### src/rtl/rgb_fade_pwm.sv
// Three-channel LED fader: on/off requests become linear brightness ramps
// that drive one registered PWM output per channel.
module rgb_fade_pwm #(
    parameter int PWM_BITS = 8,
    parameter int FADE_DIV = 1024,
    parameter bit INVERT   = 1'b0
) (
    input  logic                clk,
    input  logic                rst,
    input  logic                en,
    input  logic                led_r_in,
    input  logic                led_g_in,
    input  logic                led_b_in,
    output logic                pwm_r,
    output logic                pwm_g,
    output logic                pwm_b,
    output logic [PWM_BITS-1:0] level_r,
    output logic [PWM_BITS-1:0] level_g,
    output logic [PWM_BITS-1:0] level_b,
    output logic                busy
);
    // state   | meaning
    // ST_OFF  | dark, level held at 0
    // ST_RISE | level steps up once per tick
    // ST_ON   | fully lit, level held at MAX_LEVEL
    // ST_FALL | level steps down once per tick
    typedef enum logic [1:0] {ST_OFF, ST_RISE, ST_ON, ST_FALL} state_t;

    localparam int                  DIV_W     = (FADE_DIV > 1) ? $clog2(FADE_DIV) : 1;
    localparam logic [PWM_BITS-1:0] MAX_LEVEL = '1;

    logic [PWM_BITS-1:0] r_pwm_cnt;
    logic [DIV_W-1:0]    r_div_cnt;
    logic                w_tick;
    logic [2:0]          w_led_in;
    logic [2:0]          r_in_q;
    logic [2:0]          r_pwm;
    logic [2:0]          w_raw;
    logic [2:0]          w_active;
    logic                r_busy;
    state_t              r_state     [3];
    state_t              w_state_nxt [3];
    logic [PWM_BITS-1:0] r_level     [3];
    logic [PWM_BITS-1:0] w_level_nxt [3];

    assign w_led_in = {led_b_in, led_g_in, led_r_in};
    assign w_tick   = en && (r_div_cnt == DIV_W'(FADE_DIV - 1));

    always_ff @(posedge clk or posedge rst) begin
        if (rst) begin
            r_pwm_cnt <= '0;
            r_div_cnt <= '0;
            r_in_q    <= '0;
            r_pwm     <= {3{INVERT}};
            r_busy    <= 1'b0;
            for (int i = 0; i < 3; i++) begin
                r_state[i] <= ST_OFF;
                r_level[i] <= '0;
            end
        end else begin
            r_pwm_cnt <= r_pwm_cnt + PWM_BITS'(1);
            if (en) begin
                r_div_cnt <= w_tick ? '0 : r_div_cnt + DIV_W'(1);
            end
            r_in_q <= w_led_in;
            r_pwm  <= w_raw ^ {3{INVERT}};
            r_busy <= |w_active;
            for (int i = 0; i < 3; i++) begin
                r_state[i] <= w_state_nxt[i];
                r_level[i] <= w_level_nxt[i];
            end
        end
    end

    always_comb begin
        for (int i = 0; i < 3; i++) begin
            w_level_nxt[i] = r_level[i];
            w_state_nxt[i] = r_state[i];
            // Step direction follows the state held before the edge; ends saturate
            if (w_tick) begin
                if (r_state[i] == ST_RISE && r_level[i] != MAX_LEVEL) begin
                    w_level_nxt[i] = r_level[i] + PWM_BITS'(1);
                end else if (r_state[i] == ST_FALL && r_level[i] != '0) begin
                    w_level_nxt[i] = r_level[i] - PWM_BITS'(1);
                end
            end
            case (r_state[i])
                ST_OFF: begin
                    if (r_in_q[i]) w_state_nxt[i] = ST_RISE;
                end
                ST_RISE: begin
                    if (!r_in_q[i])                                    w_state_nxt[i] = ST_FALL;
                    else if (w_tick && w_level_nxt[i] == MAX_LEVEL)    w_state_nxt[i] = ST_ON;
                end
                ST_ON: begin
                    if (!r_in_q[i]) w_state_nxt[i] = ST_FALL;
                end
                ST_FALL: begin
                    if (r_in_q[i])                                     w_state_nxt[i] = ST_RISE;
                    else if (w_tick && w_level_nxt[i] == '0)           w_state_nxt[i] = ST_OFF;
                end
                default: w_state_nxt[i] = ST_OFF;
            endcase
            w_active[i] = (r_state[i] == ST_RISE) || (r_state[i] == ST_FALL);
            w_raw[i]    = (r_level[i] == MAX_LEVEL) || (r_level[i] > r_pwm_cnt);
        end
    end

    assign pwm_r   = r_pwm[0];
    assign pwm_g   = r_pwm[1];
    assign pwm_b   = r_pwm[2];
    assign level_r = r_level[0];
    assign level_g = r_level[1];
    assign level_b = r_level[2];
    assign busy    = r_busy;

endmodule

### config.mk
export PLATFORM = asap7
export DESIGN_NAME = rgb_fade_pwm
export DESIGN_NICKNAME = d
export VERILOG_FILES = /design/src/rtl/rgb_fade_pwm.sv
export SDC_FILE = /design/constraint.sdc
export NUM_CORES = 1
export LEC_CHECK = 0
export ABC_CLOCK_PERIOD_IN_PS = 465
export BUFFER_PORTS_ARGS = -buffer_cell BUFx2_ASAP7_75t_R
export CELL_PAD_IN_SITES_DETAIL_PLACEMENT = 0
export CELL_PAD_IN_SITES_GLOBAL_PLACEMENT = 1
export CORE_UTILIZATION = 48
export CORNER = TC
export DETAILED_ROUTE_END_ITERATION = 16
export HOLD_SLACK_MARGIN = 2.0
export PLACE_DENSITY = 0.85
export SLEW_MARGIN = 15
export SYNTH_ARGS = -nofsm -noshare
export SYNTH_HDL_FRONTEND = slang
export SYNTH_SLANG_ARGS = --single-unit
### constraint.sdc
# times in ps, capacitances in fF
create_clock -name clk -period 465 [get_ports clk]
set_input_delay 23.25 -clock clk [delete_from_list [all_inputs] [get_ports clk]]
set_output_delay 23.25 -clock clk [all_outputs]
set_load 5 [all_outputs]
==> results of run 1 <==
[area by class of cell]
type,count,area share
Tie cell,55,0.0350
Clock inverter,1,0.00127
Timing Repair Buffer,58,0.0705
Sequential cell,55,0.304
Multi-Input combinational cell,303,0.501
Clock buffer,7,0.0125
Tap cell,82,0.0348
Inverter,63,0.0410
[state kept, by name, summed over array words and instances, names as in the netlist]
register / flops
level_b: 8
level_g: 8
busy: 1
r_in_q: 3
level_r: 8
r_pwm: 3
r_div_cnt: 10
r_state: 6
r_pwm_cnt: 8
[cell usage in the layout, fill, tap and decap left out, drive strengths merged, types with 9 or more instances in the layout]
cell type / count
AND2: 28
AND3: 26
AO21: 17
AO32: 9
BUF: 65
DFFASRHQN: 55
INV: 64
NAND2: 21
NOR2: 14
OA211: 11
OAI21: 12
OR2: 10
OR3: 24
OR4: 14
TIEHI: 55
XNOR2: 19
[cells by family (layout without fill, tap and decap cells)]
family                     count (synthesis)  in the layout  synth area share
other                                      1             55          0.000718
xor gates and xnor gates                  26             26            0.0689
and+or+nand+nor                          177            177             0.289
DFF                                       55             55             0.342
AOI/OAI and AO/OA                         95             95             0.196
adders and majority gates                  5              5            0.0108
buffers and inverters                     98            129            0.0922
[metrics by stage]
stage / area [µm²] / std cells / setup WS, ps / hold slack [ps]
floorplan: 63.3 / 511 / 75.3 / 12.9
global placement: 66.2 / 601 / 57.9 / 28.6
detailed placement: 66.2 / 601 / 53.6 / 28.7
CTS: 67.9 / 619 / 47.5 / 2.39
global route: 68.6 / 624 / 35.4 / 5.35
finish: 68.6 / 624 / 45.7 / 5.60
[path summary, 6_finish.rpt]
check / end / slack (ps)
min: level_r[1] / 6
max reg2reg: r_state[3] / 46
min reg2reg: r_div_cnt[9] / 72
max: r_state[3] / 46
min in group clk: r_in_q[1] / 9
max in group asynchronous: r_in_q[2] / 390
[Yosys cell counts, types with 9 or more instances]
| library cell | instances | area share |
|---|---|---|
| OR2x2 | 10 | 0.014 |
| NAND2x1 | 20 | 0.029 |
| OR3x1 | 24 | 0.034 |
| OR4x1 | 14 | 0.023 |
| DFFASRHQNx1 | 55 | 0.34 |
| NOR2x1 | 14 | 0.020 |
| AND3x1 | 25 | 0.036 |
| OAI21x1 | 12 | 0.023 |
| AO32x1 | 9 | 0.017 |
| XNOR2x2 | 17 | 0.045 |
| OA211x2 | 11 | 0.021 |
| BUFx2 | 23 | 0.028 |
| INVx1 | 61 | 0.044 |
| BUFx3 | 10 | 0.014 |
| AND2x2 | 26 | 0.037 |
| AO21x1 | 17 | 0.024 |
[worst max-delay path, stage by stage, from the launching register on]
cell and delay (ps):
DFFASRHQNx1 78, OR4x1 41, OR4x1 50, NOR2x1 41, BUFx6f 34, AO21x1 28
AND2x4 22, AND4x1 29, AND5x1 47, AO211x2 29
[power groups by stage]
stage	registers (µW)	clock network (µW)	logic (µW)
2_1_floorplan	160	0	98.4
3_3_place_gp	168	0	103
3_5_place_dp	169	0	104
4_1_cts	165	81.8	106
5_1_grt	166	85.5	113
6_report	164	80.3	108
[layer usage]
metal,part of all wire,vias up
M7,0,-
M6,0,0
M5,0.014,0
M4,0.090,21
M3,0.50,294
M2,0.39,2585
M1,-,1714
==> impl_metrics.tcl, run 1 <==
set metrics [dict create \
    status "completed" \
    io_buffers 33 \
    multiInputGateArea_um2 34.4 \
    cts.htree.levels 2 \
    gp_congestion 0.553 \
    ys_async_sr_fraction 1.00 \
    nets 547 \
    route.m4.wl_um 112 \
    fin_crit_sh 0.902 \
    drv_cap 0 \
    gr-usage-all-layers 0.0858 \
    cp-startpoint "r_div_cnt[3]" \
    finalMaxSlewViolations 0 \
    max-vdd-ir-drop_mv 2.31 \
    wl_m3_um 631 \
    start_kind "register" \
    power.total_uw 353 \
    cts_buffers 5 \
    hold_violations 0 \
    syn-cell-area_um2 60.9 \
    powerDensity_nw_per_um2 5140 \
    internal-power_uw 228 \
    hold_path.class "input pin to asynchronous set/reset pin" \
    diodes 0 \
    seq_area_frac_synth 0.342 \
    crit_arrival_ps 464 \
    clkPwrFrac 0.228 \
    vias 4614 \
    worstPathMaxFanout 11 \
    synth_cells 457 \
    ios 34 \
    ctsResizeCount 0 \
    cts_root_buffer "BUFx4" \
    synthFlopType "DFFASRHQNx1" \
    critPathRequiredTime_ps 510 \
    fmax_ghz 2.39 \
    critPathKind "register to register" \
    seqCellArea_um2 20.8 \
    core_area_um2 124 \
    setup_tns_ps 0 \
    drc_errors 0 \
    grtUsagem4 0.0166 \
    slew-limit-headroom 0.683 \
    switching_power_uw 125 \
    clock_latency_ps 60 \
    p_leak_uw 0.0522 \
    grt_first_pass_wirelength_um 2000 \
    fin_crit_ps 419 \
    fp.dieW_um 13.3 \
    grt_max_degree 56 \
    wl_um 1250 \
    swShare 0.354 \
    cts_hold_buf 10 \
    ys_ff_latch 55 \
    fp-row-count 41 \
    grt_remaining_overflow 0 \
    cp-end-kind "register" \
    fillCellCount 677 \
    globalRoute.busiestLayer "M2" \
    rsz0062_at_grt "false" \
    drive_above_1_share 0.312 \
    synth_cell_types 45 \
    setup_viol 0 \
    final_util 0.552 \
    syn_to_final_growth_pct 12.7 \
    grt.m2_usage 0.210 \
    post-cts-setup-buffer-count 0 \
    syn_avg_cell_area_um2 0.133 \
    combinationalPowerShare 0.306 \
    vias_per_cell 7.39 \
    ys_warn_count 1 \
    fin_skew_ps 4.58 \
    cts_tree "done" \
    wl_m2_um 489 \
    die_h_um 13.3 \
    dp_hpwl_um 949 \
    drtPass1Iterations 4 \
    wl_per_cell_um 2.00 \
    r2r_start "r_div_cnt[3]" \
    die_area_um2 176 \
    clk_path_buf_depth 2 \
    clock_sinks 55 \
    cts.clk_slew.worst_paths_ps 31 \
    power_frac_seq 0.466 \
    r2r_cells 9 \
    worst_slew_pin_slew_ps 101 \
    start_util 0.490 \
    grtUsagem3 0.176 \
    drt_iter0_drc 130 \
    grt_pass1_vias 4014 \
    postRouteAntennaNets 0 \
]
Note: power is estimated with default switching activity, not from simulation.
==> run 2: changes to the inputs <==
Settings changed: ABC_CLOCK_PERIOD_IN_PS 465 to 420, GPL_TIMING_DRIVEN from default to 0.
Clock period 465 ps to 420 ps, I/O delays scaled along.
==> run 2 against run 1 <==
Effect of this change:
- design area up 3.5%
- global-route usage up 0.22 points
- maximum frequency up 2.4%
- sequential share of layout area down 1.0 points
- utilization up 1.9 points
- sequential power up 5%
- setup slack worse by 35 ps
- cell count up 4.8%
- clock power up 11%
- wire length up 0.88%
- combinational power up 29%
- sequential cell count unchanged
- largest power group unchanged
==> impl_metrics.tcl, run 2 (same netlist as run 1, synthesis figures left out) <==
set metrics [dict create \
    max_flop_register "r_div_cnt" \
    setup_viol 0 \
    drt_iter0_drc 154 \
    setup_tns_ps 0 \
    hold_slack_ps 7.06 \
    wl_m3_um 652 \
    clock_latency_ps 61 \
    cts.htree.levels 2 \
    postRouteAntennaNets 0 \
    cts_tree "done" \
    rr_endpoint "r_state[3]" \
    fp-row-count 41 \
    drive_above_1_share 0.350 \
    finalMaxSlewViolations 0 \
    cts.clk_slew.worst_paths_ps 30 \
    nets 577 \
    dpl-instance-area_um2 68.6 \
    rsz0062_at_grt "false" \
    dp_hpwl_um 977 \
    wl_m2_um 477 \
    route.m4.wl_um 111 \
    worstHoldStart "led_b_in" \
    gr-usage-all-layers 0.0880 \
    rrSetupSlack_ps 11 \
    syn_to_final_growth_pct 16.7 \
    hold-path-cell-count 4 \
    wl_per_cell_um 1.93 \
    diodes 0 \
    io_buffers 33 \
    fp.dieW_um 13.3 \
    most-common-layout-cells "71 x BUFx2, 60 x INVx1, 55 x DFFASRHQNx1, 55 x TIEHIx1, 26 x AND2x2" \
    start_kind "register" \
    wl_um 1260 \
    ios 34 \
    clk_path_buf_depth 2 \
    drtPass1Iterations 6 \
    vias_per_cell 7.11 \
    powerDensity_nw_per_um2 5650 \
    start_util 0.490 \
    die_area_um2 176 \
    r2r_start "r_div_cnt[5]" \
    r2r_cells 9 \
    clock_sinks 55 \
    gp_congestion 0.560 \
    critPathRequiredTime_ps 467 \
    grt_max_degree 27 \
    critPathKind "register to register" \
    status "completed" \
    fin_skew_ps 4.38 \
    hold_end "r_in_q[2]" \
    hold_violations 0 \
    design_area_um2 71.0 \
    final_util 0.571 \
    worstPathMaxFanout 10 \
    drv_cap 0 \
    core_area_um2 124 \
    fin_crit_sh 0.974 \
    worst_slew_pin_slew_ps 72.0 \
    cts_root_buffer "BUFx4" \
    grt_first_pass_wirelength_um 2010 \
    fmax_ghz 2.44 \
    drc_errors 0 \
    crit_arrival_ps 456 \
    slew-limit-headroom 0.775 \
    fin_crit_ps 409 \
    cts_buffers 5 \
    largest_reg_flops 10 \
    cp-end-kind "register" \
    final_common_cell "BUFx2" \
    p_leak_uw 0.0557 \
    hold_path.class "input pin to register" \
    vias 4652 \
    max-vdd-ir-drop_mv 2.49 \
    grt_remaining_overflow 0 \
    grt_pass1_vias 4085 \
    die_h_um 13.3 \
]
run 2: through the flow:
step	setup WS, ps	power, µW	cells
global placement	-5.54	303	626
CTS	6.69	399	650
floorplan	30.3	286	511
global route	2.53	416	654
finish	10.7	402	654
detailed placement	-9.27	307	628
run 2: power breakdown:
part / leakage [µW] / switching, µW / internal [µW]
Combinational: 0.0444 / 73.1 / 65.7
Sequential: 0.0102 / 17.8 / 156
Clock: 0.00118 / 50.4 / 38.8
run 2: final cells by class:
type / instances / area, µm²
plain buffers: 35 / 2.87
clock buffers: 7 / 0.860
clock inverters: 1 / 0.0875
fillers: 699 / 53.3
inverters: 63 / 2.81
multi-input cells: 303 / 34.5
flip-flops and latches: 55 / 20.8
well taps: 82 / 2.39
tie cells: 55 / 2.41
repair buffers: 53 / 4.32
run 2: critical path, stage by stage (launching register included):
cell         delay (ps)
DFFASRHQNx1          70
OR4x1                42
OR4x1                53
BUFx4f               36
OR4x1                37
OA22x2               32
NAND2x2              14
AND4x1               31
AND5x1               47
AO211x2              30
run 2: worst max path at each step:
stage                             from    endpoint  slack (ps)
after floorplan           r_div_cnt[3]  r_state[3]          30
after CTS                 r_div_cnt[4]  r_state[3]           7
after global placement    r_div_cnt[3]  r_state[3]          -6
after detailed placement  r_div_cnt[3]  r_state[3]          -9
after global routing      r_div_cnt[5]  r_state[3]           3
final                     r_div_cnt[5]  r_state[3]          11
run 2: routing by layer:
| layer | vias to the layer above | part of all wire | global-route usage |
|---|---|---|---|
| M1 | 1773 | - | - |
| M2 | 2575 | 0.38 | 0.207 |
| M3 | 279 | 0.52 | 0.186 |
| M4 | 25 | 0.088 | 0.0178 |
| M5 | 0 | 0.017 | 0.0182 |
| M6 | 0 | 0 | 0 |
| M7 | - | 0 | 0 |
run 2: what timing repair did:
action	4_1_cts	5_1_grt
gates resized for setup	1	2
setup endpoints to repair	1	1
hold buffers	13	2
endpoints found under the hold margin	16	2
setup buffers	1	2
==> run 3: changes to the inputs <==
Settings changed: ABC_CLOCK_PERIOD_IN_PS 420 to 380, CTS_CLUSTER_DIAMETER from default to 10.
Clock period 420 ps to 380 ps, I/O delays scaled along.
==> run 3 against run 2 <==
Effect of this change:
- the run now ends with negative setup slack unresolved
- worst hold slack better by 7.1 ps
- clock power down 2.7%
- clock skew up 0.35 ps
- global-route usage up 0.18 points
- sequential cell count unchanged
- first-iteration DRC count down 42%
- largest cell class unchanged
==> impl_metrics.tcl, run 3 (same netlist as run 1, synthesis figures left out) <==
set metrics [dict create \
    final_common_cell "BUFx2" \
    drive_above_1_share 0.370 \
    fp.dieW_um 13.3 \
    clk_path_buf_depth 2 \
    fin_skew_ps 4.73 \
    fin_crit_sh 1.02 \
    cts_buffers 5 \
    io_buffers 33 \
    hold_path.class "input pin to register" \
    drc_errors 0 \
    final_util 0.586 \
    die_h_um 13.3 \
    layout.cells.non_filler 671 \
    critPathKind "register to register" \
    vias_per_cell 7.04 \
    grt_first_pass_wirelength_um 2060 \
    powerDensity_nw_per_um2 5970 \
    hold_violations 0 \
    ios 34 \
    violations "negative setup slack" \
    postRouteAntennaNets 0 \
    wl_um 1290 \
    cts.clk_slew.worst_paths_ps 33 \
    fin_crit_ps 389 \
    worstPathMaxFanout 8 \
    slew-limit-headroom 0.736 \
    status "finished, violations left" \
    drtPass1Iterations 4 \
    cp-end-kind "register" \
    gp_congestion 0.539 \
    fmax_ghz 2.57 \
    nets 594 \
    dp_hpwl_um 965 \
    critPathRequiredTime_ps 430 \
    drv_cap 0 \
    wl_per_cell_um 1.92 \
    grt_max_degree 23 \
    rrSetupSlack_ps -9 \
    max_flop_register "r_div_cnt" \
    cts_tree "done" \
    layout_setup_ws_ps -8.66 \
    clock_sinks 55 \
    max-vdd-ir-drop_mv 2.94 \
    syn_to_final_growth_pct 19.6 \
    core_area_um2 124 \
    diodes 0 \
    most-common-layout-cells "67 x BUFx2, 60 x INVx1, 55 x DFFASRHQNx1, 55 x TIEHIx1, 29 x BUFx3" \
    cts_root_buffer "BUFx4" \
    cts.htree.levels 2 \
    vias 4727 \
    rsz0062_at_grt "true" \
    grt_remaining_overflow 0 \
    setup_viol 5 \
    dp.cells 628 \
    fp-row-count 41 \
    grt_pass1_vias 4251 \
    hold-path-cell-count 4 \
    die_area_um2 176 \
    worst_slew_pin_slew_ps 84.3 \
    p_leak_uw 0.0599 \
    start_util 0.490 \
    gr-usage-all-layers 0.0898 \
    finalMaxSlewViolations 0 \
    crit_arrival_ps 438 \
    clock_latency_ps 62 \
    start_kind "register" \
    r2r_cells 9 \
    drt_iter0_drc 89 \
    largest_reg_flops 10 \
]
==> run 3: critical path, cell delays in order (launching register included) <==
cell	delay [ps]
DFFASRHQNx1	60
BUFx2	33
OR4x1	46
OA211x2	42
AO32x1	40
NAND3x1	26
AND2x4	26
AND4x1	29
AND5x1	42
AO211x2	30
==> run 3: per-layer routing <==
layer | routed length, µm | GRT usage | vias to the layer above
M7 | 0 | 0 | -
M6 | 0 | 0 | 0
M5 | 24 | 0.0191 | 0
M4 | 95 | 0.0214 | 30
M3 | 669 | 0.189 | 251
M2 | 498 | 0.208 | 2639
M1 | - | - | 1807
==> run 3: path summary, 6_finish.rpt <==
kind	from	endpoint
max	level_g[5]	r_state[3]
min	en	r_div_cnt[0]
max reg2reg	level_g[5]	r_state[3]
min reg2reg	r_pwm_cnt[0]	r_pwm_cnt[0]
max in group asynchronous	rst	level_g[3]
min in group asynchronous	rst	r_div_cnt[7]
==> run 3: where the power goes <==
group	total [µW]	switching, µW	internal, µW
sequential	191	19.0	172
clock	86.8	59.1	27.6
combinational	157	81.2	76.0
total	435	159	275
==> run 3: metrics by stage <==
step,worst slack (ps),power [µW],hold slack (ps),setup TNS [ps],instance area (µm²)
floorplan,-3.79,317,8.62,-12.9,63.5
global placement,-28.4,334,24.4,-103,68.3
detailed placement,-27.3,338,24.5,-107,68.8
CTS,-8.36,434,12.7,-30.8,72.2
global route,-15.1,450,10.5,-75.8,72.9
finish,-8.66,435,14.1,-28.3,72.9
==> run 3: cell type report <==
cell class                      count  area (µm²)
Buffer                             34        3.12
Clock buffer                        5       0.510
Clock inverter                      3       0.233
Fill cell                         700        51.5
Inverter                           63        2.81
Multi-Input combinational cell    303        34.6
Sequential cell                    55        20.8
Tap cell                           82        2.39
Tie cell                           55        2.41
Timing Repair Buffer               71        5.90
==> run 3: timing repair <==
item	4_1_cts	5_1_grt
resized for setup	5	4
hold buffers	18	0
setup buffers	12	7
pin swaps	7	11
setup endpoints to repair	6	6
hold endpoints to repair	21	0
